--- config.mk ---
export PLATFORM = ihp-sg13g2
export DESIGN_NAME = store_buffer
export DESIGN_NICKNAME = d
export VERILOG_FILES = /design/src/rtl/store_buffer.sv
export SDC_FILE = /design/constraint.sdc
export NUM_CORES = 1
export LEC_CHECK = 0
export ABC_AREA = 1
export BUFFER_PORTS_ARGS = -buffer_cell sg13g2_buf_2
export CORE_MARGIN = 20
export CORE_UTILIZATION = 50
export DETAILED_ROUTE_END_ITERATION = 6
export GPL_TIMING_DRIVEN = 0
export PLACE_DENSITY = 0.72
export SLEW_MARGIN = 10
export SYNTH_ARGS = -nofsm -noshare
export SYNTH_HDL_FRONTEND = slang
export SYNTH_SLANG_ARGS = --single-unit
--- constraint.sdc ---
create_clock -name clk_i -period 2.3 [get_ports clk_i]
set_input_delay 0.345 -clock clk_i [delete_from_list [all_inputs] [get_ports clk_i]]
set_output_delay 0.345 -clock clk_i [all_outputs]
set_load 0.05 [all_outputs]
--- src/rtl/store_buffer.sv ---
// Store buffer between the MEM stage and a single-port data memory: posted
// stores drain in order, loads are checked against pending stores.
// Optional macro STORE_BUFFER_FWD_EN enables load forwarding from buffered stores.
module store_buffer #(
  parameter int DEPTH = 4
) (
  input  logic        clk_i,
  input  logic        rst_i,
  input  logic        st_valid_i,
  input  logic [31:0] st_addr_i,
  input  logic [31:0] st_data_i,
  output logic        st_ready_o,
  input  logic        ld_valid_i,
  input  logic [31:0] ld_addr_i,
  output logic        ld_ready_o,
  output logic [31:0] ld_data_o,
  output logic        empty_o,
  output logic [31:0] mem_addr_o,
  output logic [31:0] mem_wdata_o,
  output logic        mem_write_o,
  output logic        mem_read_o,
  input  logic [31:0] mem_rdata_i
);

  // Handshakes: a store is taken on a rising edge when st_valid_i && st_ready_o;
  // a load completes in the cycle ld_valid_i && ld_ready_o (data on ld_data_o).
  localparam int PW = $clog2(DEPTH);
  localparam int CW = $clog2(DEPTH + 1);
  localparam logic [CW-1:0] FULL_CNT = CW'(DEPTH);

  logic [31:0]   addr_q [DEPTH];
  logic [31:0]   data_q [DEPTH];
  logic [PW-1:0] head_q;
  logic [PW-1:0] tail_q;
  logic [CW-1:0] count_q;

  logic          full;
  logic          hit;
  logic [PW-1:0] slot_idx;
  logic          load_mem;
  logic          drain;
  logic          push;
`ifdef STORE_BUFFER_FWD_EN
  logic [PW-1:0] hit_idx;
  logic          fwd_hit;
`endif

  assign full = (count_q == FULL_CNT);

  // Walk oldest to youngest so the youngest matching entry is the last one kept.
  always_comb begin
    hit      = 1'b0;
    slot_idx = '0;
`ifdef STORE_BUFFER_FWD_EN
    hit_idx  = '0;
`endif
    for (int i = 0; i < DEPTH; i++) begin
      slot_idx = head_q + PW'(i);
      if ((CW'(i) < count_q) && (addr_q[slot_idx] == ld_addr_i)) begin
        hit = 1'b1;
`ifdef STORE_BUFFER_FWD_EN
        hit_idx = slot_idx;
`endif
      end
    end
  end

  // Gating with rst_i keeps the memory port quiet while reset is held,
  // even before the first edge has cleared the pointers.
  assign load_mem = rst_i && ld_valid_i && !hit && !full;
  assign drain    = rst_i && (count_q != '0) && !load_mem;
  assign push     = rst_i && st_valid_i && !full;
`ifdef STORE_BUFFER_FWD_EN
  assign fwd_hit  = rst_i && ld_valid_i && hit;
`endif

  assign st_ready_o = !rst_i || !full;
  assign empty_o    = !rst_i || (count_q == '0);

  always_comb begin
    mem_addr_o  = '0;
    mem_wdata_o = '0;
    mem_write_o = 1'b0;
    mem_read_o  = 1'b0;
    ld_ready_o  = 1'b0;
    ld_data_o   = '0;
    if (load_mem) begin
      mem_read_o = 1'b1;
      mem_addr_o = ld_addr_i;
      ld_ready_o = 1'b1;
      ld_data_o  = mem_rdata_i;
    end else if (drain) begin
      mem_write_o = 1'b1;
      mem_addr_o  = addr_q[head_q];
      mem_wdata_o = data_q[head_q];
    end
`ifdef STORE_BUFFER_FWD_EN
    if (fwd_hit) begin
      ld_ready_o = 1'b1;
      ld_data_o  = data_q[hit_idx];
    end
`endif
  end

  // A full buffer refuses the store even if the head drains this cycle.
  always_ff @(posedge clk_i) begin
    if (!rst_i) begin
      head_q  <= '0;
      tail_q  <= '0;
      count_q <= '0;
    end else begin
      if (push) begin
        addr_q[tail_q] <= st_addr_i;
        data_q[tail_q] <= st_data_i;
        tail_q         <= tail_q + 1'b1;
      end
      if (drain) begin
        head_q <= head_q + 1'b1;
      end
      count_q <= count_q + CW'(push) - CW'(drain);
    end
  end

endmodule
==> impl_metrics.env, run 1 <==
export IMPL_rows=68
export IMPL_pre_cts_slack_ns=-2.79
export IMPL_start_util=0.506
export IMPL_p_leak_nw=1730
export IMPL_maxSlewHeadroom=0.881
export IMPL_crit_end="mem_addr_o[27]"
export IMPL_grt_pass1_vias=20000
export IMPL_yosysTopAreaCell="dfrbpq_1"
export IMPL_required_ns=1.96
export IMPL_power_internal_mw=15.3
export IMPL_die_x_um=300
export IMPL_clock_latency_ns=0.31
export IMPL_maxSlewViolCount=0
export IMPL_wl_metal3_mm=49.0
export IMPL_cts_tree="done"
export IMPL_hold_path_class="input port to register"
export IMPL_peakVddDrop_v=0.0338
export IMPL_wl_mm=113
export IMPL_fin_crit_sh=1.46
export IMPL_ios=233
export IMPL_critPathMaxFanout=8
export IMPL_status="finished with violations"
export IMPL_rsz0062_at_grt="true"
export IMPL_via_count=21200
export IMPL_numCtsBuffers=43
export IMPL_power_density_mw_per_mm2=530
export IMPL_hold_worst_slack_ns=0.263
export IMPL_crit_path_start="head_q[0]$_SDFFE_PN0P_"
export IMPL_drv_cap=0
export IMPL_grt_max_degree=11
export IMPL_stdcell_count=3421
export IMPL_htree_levels=3
export IMPL_clockBufferDepth=3
export IMPL_drtIter0Drc=2233
export IMPL_viasPerCell=6.20
export IMPL_cts_root_buffer="buf_8"
export IMPL_drc=0
export IMPL_p_switching_mw=8.23
export IMPL_cts_sinks=265
export IMPL_postSynthCellCount=2684
export IMPL_layout_area_overhead_vs_synth_pct=31.3
export IMPL_antenna_found_initial=0
export IMPL_antenna_left=0
export IMPL_grt_remaining_overflow=0
export IMPL_wl_metal4_mm=14.6
export IMPL_grt_pass1_wl_mm=158
export IMPL_setup_worst_path_start_class="register"
export IMPL_hold_start="st_addr_i[19]"
export IMPL_ys_top_cells_by_count="nand2_1 (989), o21ai_1 (348), dfrbpq_1 (265), inv_1 (191), nor2_1 (148)"
export IMPL_max_freq_mhz=299
export IMPL_drv_fanout=0
export IMPL_yosysTopAreaCellShare=0.384
export IMPL_crit_type="register to primary output"
export IMPL_fin_skew_ns=0.00582
export IMPL_cp_end_kind="primary output"
export IMPL_synth_seq_cells=265
export IMPL_synth_top_cells_by_area="dfrbpq_1 (38%), nand2_1 (21%), o21ai_1 (9.3%)"
export IMPL_io_buffers=201
export IMPL_antenna_cells=0
export IMPL_fin_nets=3547
export IMPL_dpl_hpwl_mm=92.0
export IMPL_global_route_usage_total=0.158
export IMPL_synth_ff_type="dfrbpq_1"
export IMPL_n_tap_cell=0
export IMPL_drt_metal2_wl_mm=48.1
export IMPL_period_needed_ns=3.35
export IMPL_p_clk_frac=0.182
export IMPL_placed_cells=3307
export IMPL_tightest_slew_ns=0.299
export IMPL_finalWorstSetupSlack_ns=-1.05
export IMPL_drive_gt1_frac=0.189
export IMPL_violations="negative setup slack"
export IMPL_clk_pin_slew_ns=0.03
export IMPL_swShare=0.350
export IMPL_finalPower_mw=23.5
export IMPL_crit_slowest_cell="dfrbpq_2"
export IMPL_die_height_um=300
export IMPL_worstReg2RegEnd="count_q[2]$_SDFF_PN0_"
export IMPL_arrival_ns=3.00
export IMPL_wl_per_cell_um=33.0
export IMPL_syn_area_sq_mm=0.0338
export IMPL_holdBufCountCts=0
export IMPL_cp_slowest_stage_delay_ns=0.21
export IMPL_dr_pass1_iters=5
export IMPL_ys_warn_count=1
export IMPL_hold_violations=0
export IMPL_core_sq_mm=0.0667
export IMPL_avgSynthCellArea_sq_um=12.6
export IMPL_gp_congestion=0.587
export IMPL_power_frac_seq=0.382
export IMPL_setup_viol=106
export IMPL_ys_seq_area_frac=0.384
export IMPL_die_area_sq_mm=0.0900
export IMPL_reg2regPathDepth=29
export IMPL_hold_path_depth=3
export IMPL_ys_types=31
export IMPL_r2r_setup_slack_ns=-0.30
export IMPL_synth_most_common_cell="nand2_1"
export IMPL_critPathMostFrequentCell="buf_16"
export IMPL_r2r_start="head_q[0]$_SDFFE_PN0P_"
export IMPL_comb_power_share=0.437
[layout make-up]
class                           instances  area (sq um)
Clock inverter                          1          7.26
Tie cell                              265          1920
Inverter                              195          1130
Multi-Input combinational cell       2019         17200
Fill cell                            3447         22400
Sequential cell                       265         13000
Buffer                                201          3300
Timing Repair Buffer                  425          5720
Clock buffer                           50          2070
[flip-flops by register name, summed over array words and instances, names as in the netlist, named ones only]
name	flops
tail_q	2
head_q	2
data_q	128
addr_q	128
count_q	3
[metal layers]
| layer | up-vias | global-route usage | part of all wire |
|---|---|---|---|
| Metal1 | 9965 | - | - |
| Metal4 | 129 | 0.0269 | 0.13 |
| Metal2 | 9647 | 0.367 | 0.43 |
| Metal3 | 1475 | 0.252 | 0.43 |
| Metal5 | - | 0.000650 | 0.0090 |
[what timing repair did]
action	4_1_cts	5_1_grt
gates resized for setup	353	132
pin swaps	31	57
setup endpoints to repair	106	191
setup buffers	43	23
[power groups by stage]
stage	clock, mW	sequential [mW]	combinational (mW)
finish	4.27	8.97	10.3
global route	4.44	9.05	10.8
CTS	4.28	8.93	9.55
detailed placement	0	8.97	8.62
global placement	0	8.92	8.11
floorplan	0	8.63	5.92
[layout by cell type, fill, tap and decap left out]
cell        n
dfrbpq_2    3
a221oi_1   32
buf_4     101
tiehi     265
nand2b_1   35
xnor2_1    36
nand2_2    94
nor2b_1    12
inv_16      1
xor2_1      2
a21oi_1   130
buf_8     109
inv_4       1
nor2b_2    41
a21oi_2     8
dfrbpq_1  262
buf_2     153
inv_8       2
and3_1      1
a22oi_1     3
inv_1     188
nor3_1      5
nand3_1   145
nor2_1    132
o21ai_1   348
buf_1     224
nor3_2      8
nand2b_2    2
inv_2       4
nor2_2     30
and2_1      2
nand2_1   953
buf_16     89
[critical path, delay by kind of cell (launching register included)]
family | cells | cell delay [ns]
AOI/OAI and AO/OA | 1 | 0.21
and+or+nand+nor | 14 | 1.13
buffers and inverters | 12 | 1.10
DFF | 1 | 0.21
[metrics by stage]
stage / utilization / instance area, sq um / setup TNS (ns)
after floorplan: - / 35900 / -2.86
after global placement: 0.565 / 37700 / -32.06
after detailed placement: 0.582 / 38900 / -230.37
after CTS: 0.651 / 43400 / -82.36
after global routing: 0.665 / 44400 / -103.71
final: 0.665 / 44400 / -86.18
[logic make-up (layout without fill, tap and decap cells)]
logic type,Yosys count,in the layout,synth area share
xor+xnor,38,38,0.0163
other cells,1,265,0.000215
simple gates,1460,1460,0.337
compound gates,521,521,0.146
buf+inv,399,872,0.117
flops,265,265,0.384
[worst min path at each step]
stage | endpoint | slack, ns
floorplan | addr_q[1][5]$_DFFE_PP_ | 0.27
global placement | data_q[1][19]$_DFFE_PP_ | 0.28
detailed placement | data_q[0][19]$_DFFE_PP_ | 0.28
CTS | addr_q[1][17]$_DFFE_PP_ | 0.23
global route | addr_q[3][19]$_DFFE_PP_ | 0.24
finish | addr_q[3][19]$_DFFE_PP_ | 0.26
(Power assumes the default switching activity.)
==> run 2: changes to the inputs <==
GPL_TIMING_DRIVEN = default   (was 0)
==> impl_metrics.env, run 2 (same netlist as run 1, synthesis figures left out) <==
export IMPL_r2r_start="head_q[0]$_SDFFE_PN0P_"
export IMPL_critPathMostFrequentCell="nand2_1"
export IMPL_setup_worst_path_start_class="register"
export IMPL_dpl_instance_area_sq_mm=0.0394
export IMPL_crit_slowest_cell="dfrbpq_2"
export IMPL_grt_max_degree=9
export IMPL_status="finished with violations"
export IMPL_highest_layer="Metal5"
export IMPL_n_tap_cell=0
export IMPL_drv_cap=0
export IMPL_grt_pass1_wl_mm=134
export IMPL_setup_viol=104
export IMPL_wl_metal4_mm=6.44
export IMPL_n_fill_cell=3539
export IMPL_tightest_slew_ns=0.336
export IMPL_viasPerCell=5.73
export IMPL_fin_skew_ns=0.0138
export IMPL_mostFrequentLayoutCells="nand2_1 (975), o21ai_1 (348), buf_1 (330)"
export IMPL_wl_per_cell_um=25.8
export IMPL_start_util=0.506
export IMPL_die_height_um=300
export IMPL_peakVddDrop_v=0.0236
export IMPL_holdBufCountCts=0
export IMPL_dpl_hpwl_mm=74.1
export IMPL_dr_pass1_iters=5
export IMPL_finalPower_mw=22.2
export IMPL_crit_type="register to primary output"
export IMPL_global_route_usage_total=0.127
export IMPL_max_freq_mhz=352
export IMPL_fin_nets=3632
export IMPL_clock_latency_ns=0.31
export IMPL_io_buffers=232
export IMPL_p_leak_nw=1740
export IMPL_wl_mm=90.5
export IMPL_rsz0062_at_grt="true"
export IMPL_grt_pass1_vias=19200
export IMPL_antenna_found_initial=0
export IMPL_critPathMaxFanout=8
export IMPL_comb_power_share=0.407
export IMPL_period_needed_ns=2.84
export IMPL_grt_remaining_overflow=0
export IMPL_required_ns=1.96
export IMPL_p_clk_frac=0.193
export IMPL_antenna_cells=0
export IMPL_power_internal_mw=14.7
export IMPL_ios=233
export IMPL_power_density_mw_per_mm2=512
export IMPL_rows=68
export IMPL_postLayoutCellArea_sq_mm=0.0434
export IMPL_arrival_ns=2.50
export IMPL_clk_pin_slew_ns=0.03
export IMPL_hold_start="st_data_i[27]"
export IMPL_die_x_um=300
export IMPL_drt_metal2_wl_mm=42.3
export IMPL_hold_path_class="input port to register"
export IMPL_reg_top3="addr_q x128, data_q x128, count_q x3"
export IMPL_core_sq_mm=0.0667
export IMPL_pre_cts_slack_ns=-0.431
export IMPL_cp_slowest_stage_delay_ns=0.22
export IMPL_htree_levels=3
export IMPL_p_switching_mw=7.47
export IMPL_cp_end_kind="primary output"
export IMPL_antenna_left=0
export IMPL_cts_sinks=265
export IMPL_drive_gt1_frac=0.169
export IMPL_hold_end="data_q[1][27]$_DFFE_PP_"
export IMPL_power_frac_seq=0.400
export IMPL_maxSlewHeadroom=0.866
export IMPL_reg2regPathDepth=21
export IMPL_swShare=0.336
export IMPL_drc=0
export IMPL_r2r_setup_slack_ns=-0.21
export IMPL_drv_fanout=0
export IMPL_placed_cells=3438
export IMPL_finalWorstSetupSlack_ns=-0.540
export IMPL_final_common_cell="nand2_1"
export IMPL_hold_path_depth=3
export IMPL_fin_crit_sh=1.23
export IMPL_stdcell_count=3506
export IMPL_gp_congestion=0.572
export IMPL_hold_violations=0
export IMPL_wl_metal3_mm=41.6
export IMPL_numCtsBuffers=43
export IMPL_die_area_sq_mm=0.0900
export IMPL_cts_tree="done"
export IMPL_maxSlewViolCount=0
export IMPL_cts_root_buffer="buf_8"
export IMPL_drtIter0Drc=1391
export IMPL_clockBufferDepth=3
export IMPL_via_count=20100
export IMPL_layout_area_overhead_vs_synth_pct=28.4
export IMPL_violations="negative setup slack"
export IMPL_worstReg2RegEnd="count_q[1]$_SDFF_PN0_"
[run 2: changes by cell type in the layout (fill, tap and decap cells not counted), sizes merged]
cell,change
buf,+85
[run 2: area by class of cell]
class | instances | area [sq um] | share of cell area
Inverter | 195 | 1110 | 0.0255
Tie cell | 265 | 1920 | 0.0443
Timing Repair Buffer | 711 | 8190 | 0.189
Sequential cell | 265 | 13000 | 0.299
Multi-Input combinational cell | 2019 | 17100 | 0.394
Clock inverter | 1 | 5.44 | 0.000125
Clock buffer | 50 | 2070 | 0.0478
[run 2: worst max path at each step]
| stage | slack, ns | cells past startpoint | start | end |
|---|---|---|---|---|
| floorplan | -0.06 | 20 | head_q[1]$_SDFFE_PN0P_ | mem_wdata_o[10] |
| global placement | -0.23 | 18 | head_q[0]$_SDFFE_PN0P_ | mem_addr_o[10] |
| detailed placement | -0.43 | 24 | head_q[0]$_SDFFE_PN0P_ | mem_addr_o[10] |
| CTS | -0.51 | 23 | head_q[0]$_SDFFE_PN0P_ | mem_wdata_o[27] |
| global route | -0.72 | 21 | head_q[1]$_SDFFE_PN0P_ | mem_wdata_o[12] |
| finish | -0.54 | 26 | head_q[0]$_SDFFE_PN0P_ | mem_addr_o[8] |
[run 2: metal layers]
| metal | vias to the layer above | track usage |
|---|---|---|
| Metal3 | 868 | 0.213 |
| Metal4 | 20 | 0.00841 |
| Metal1 | 10100 | - |
| Metal5 | - | 0 |
| Metal2 | 9073 | 0.297 |
[run 2: through the flow]
stage,TNS (ns),hold WS [ns],util
after CTS,-42.07,0.236,0.640
final,-44.45,0.275,0.650
after global placement,-13.37,0.277,0.590
after detailed placement,-36.13,0.281,0.590
after global routing,-63.41,0.231,0.650
after floorplan,-2.86,0.268,-
[run 2: what timing repair did]
item,CTS,global route
gates resized for setup,178,96
cloned,0,0
endpoints found under the hold margin,0,0
pin swaps,38,13
setup buffers,14,6
setup endpoints to repair,105,105
[run 2: power by group through the flow]
stage | sequential, mW | combinational (mW) | clock [mW]
6_report | 8.90 | 9.04 | 4.28
5_1_grt | 9.01 | 9.81 | 4.47
4_1_cts | 8.89 | 8.70 | 4.30
3_5_place_dp | 8.94 | 8.12 | 0
3_3_place_gp | 8.89 | 7.90 | 0
2_1_floorplan | 8.63 | 5.92 | 0
[run 2: critical path, delay by kind of cell (launching register included)]
kind / cells / cell delay [ns]
flip-flops: 1 / 0.22
buffers and inverters: 12 / 1.11
AND/OR/NAND/NOR: 12 / 0.71
AO/OA/AOI/OAI: 2 / 0.14
==> run 3: changes to the inputs <==
CORE_MARGIN = 25   (was 20)
==> impl_metrics.env, run 3 (same netlist as run 1, synthesis figures left out) <==
export IMPL_htree_levels=3
export IMPL_clockBufferDepth=3
export IMPL_period_needed_ns=2.81
export IMPL_p_leak_nw=1730
export IMPL_critPathMaxFanout=8
export IMPL_clock_latency_ns=0.33
export IMPL_maxSlewHeadroom=0.741
export IMPL_drv_cap=0
export IMPL_holdBufCountCts=0
export IMPL_tightest_slew_ns=0.649
export IMPL_cp_end_kind="primary output"
export IMPL_dpl_hpwl_mm=75.6
export IMPL_die_height_um=310
export IMPL_via_count=20000
export IMPL_drc=0
export IMPL_rows=68
export IMPL_violations="negative setup slack"
export IMPL_start_util=0.507
export IMPL_global_route_usage_total=0.121
export IMPL_wl_mm=91.5
export IMPL_mostFrequentLayoutCells="nand2_1 (948), o21ai_1 (348), buf_1 (308)"
export IMPL_drtIter0Drc=1381
export IMPL_grt_remaining_overflow=0
export IMPL_cts_sinks=265
export IMPL_ios=233
export IMPL_reg_top3="addr_q x128, data_q x128, count_q x3"
export IMPL_peakVddDrop_v=0.0259
export IMPL_fin_crit_sh=1.22
export IMPL_n_tap_cell=0
export IMPL_antenna_cells=0
export IMPL_die_area_sq_mm=0.0961
export IMPL_crit_type="register to primary output"
export IMPL_final_common_cell="nand2_1"
export IMPL_maxSlewViolCount=0
export IMPL_power_density_mw_per_mm2=513
export IMPL_finalWorstSetupSlack_ns=-0.510
export IMPL_hold_violations=0
export IMPL_clk_pin_slew_ns=0.03
export IMPL_antenna_left=0
export IMPL_max_freq_mhz=356
export IMPL_hold_path_class="input port to register"
export IMPL_rsz0062_at_grt="true"
export IMPL_fin_nets=3629
export IMPL_finalPower_mw=22.1
export IMPL_grt_pass1_wl_mm=136
export IMPL_status="finished with violations"
export IMPL_dr_pass1_iters=5
export IMPL_placed_cells=3440
export IMPL_wl_per_cell_um=26.1
export IMPL_core_sq_mm=0.0666
export IMPL_io_buffers=232
export IMPL_cts_root_buffer="buf_8"
export IMPL_gp_congestion=0.606
export IMPL_drv_fanout=0
export IMPL_reg2regPathDepth=28
export IMPL_stdcell_count=3503
export IMPL_setup_viol=105
export IMPL_fin_skew_ns=0.0133
export IMPL_die_x_um=310
export IMPL_required_ns=1.96
export IMPL_setup_worst_path_start_class="register"
export IMPL_numCtsBuffers=43
export IMPL_n_fill_cell=3619
export IMPL_arrival_ns=2.47
export IMPL_antenna_found_initial=1
export IMPL_cts_tree="done"
export IMPL_grt_pass1_vias=19400
export IMPL_layout_area_overhead_vs_synth_pct=27.5
export IMPL_drive_gt1_frac=0.176
export IMPL_viasPerCell=5.71
export IMPL_hold_path_depth=3
export IMPL_grt_max_degree=9
export IMPL_hold_worst_slack_ns=0.257
run 3: cell types whose count changed in the layout (fill, tap and decap cells not counted), sizes merged:
cell / previous run / this run
buf: 761 / 758
run 3: critical path, stage by stage (launching register included):
cell and delay [ns]:
dfrbpq_2 0.21, buf_8 0.11, inv_8 0.05, buf_8 0.08, buf_8 0.08, buf_8 0.08, nand2_1 0.03, nand3_1 0.10
nand2_1 0.06, nand2_1 0.05, nand2_1 0.07, nand2_2 0.08, nor2_2 0.09, nand2_2 0.06, nor2_1 0.06, nand3_1 0.11
nand2_1 0.08, nor2b_2 0.04, nand2_2 0.04, nand2_2 0.05, buf_8 0.11, buf_8 0.10, buf_4 0.08, inv_1 0.04
nand2_1 0.05, o21ai_1 0.06, buf_4 0.16
run 3: layout make-up:
type | count | area (sq um) | area share
Clock buffer | 50 | 2070 | 0.0481
Clock inverter | 1 | 5.44 | 0.000126
Inverter | 195 | 1100 | 0.0255
Multi-Input combinational cell | 2019 | 17100 | 0.398
Sequential cell | 265 | 13000 | 0.301
Tie cell | 265 | 1920 | 0.0446
Timing Repair Buffer | 708 | 7870 | 0.183
run 3: per-layer routing:
metal	vias to the layer above	track usage	wire [um]
Metal1	10100	-	-
Metal4	21	0.00538	5960
Metal3	848	0.202	42100
Metal2	9016	0.283	43300
Metal5	-	0.000388	146
run 3: stage by stage:
step	utilization	area [sq um]	setup TNS [ns]	setup WS (ns)
2_1_floorplan	-	35900	-2.86	-0.0608
3_3_place_gp	0.593	39500	-14.06	-0.206
3_5_place_dp	0.593	39500	-16.68	-0.232
4_1_cts	0.638	42500	-42.39	-0.508
5_1_grt	0.647	43100	-60.94	-0.689
6_report	0.647	43100	-41.93	-0.510
run 3: worst paths after layout:
kind / startpoint / endpoint / slack, ns
min reg2reg: data_q[1][13]$_DFFE_PP_ / data_q[1][13]$_DFFE_PP_ / 0.29
max reg2reg: head_q[0]$_SDFFE_PN0P_ / head_q[1]$_SDFFE_PN0P_ / -0.12
min: st_addr_i[3] / addr_q[1][3]$_DFFE_PP_ / 0.26
max: head_q[0]$_SDFFE_PN0P_ / mem_addr_o[9] / -0.51
run 3: where the power goes:
part | total [mW] | switching [mW] | internal (mW)
Clock | 4.31 | 1.44 | 2.87
Sequential | 8.90 | 0.744 | 8.16
Combinational | 8.90 | 5.31 | 3.59
run 3: repair_timing:
item | CTS | global route
endpoints found under the hold margin | 0 | 0
setup endpoints to repair | 106 | 106
resized for setup | 145 | 105
pin swaps | 13 | 29
setup buffers | 6 | 7
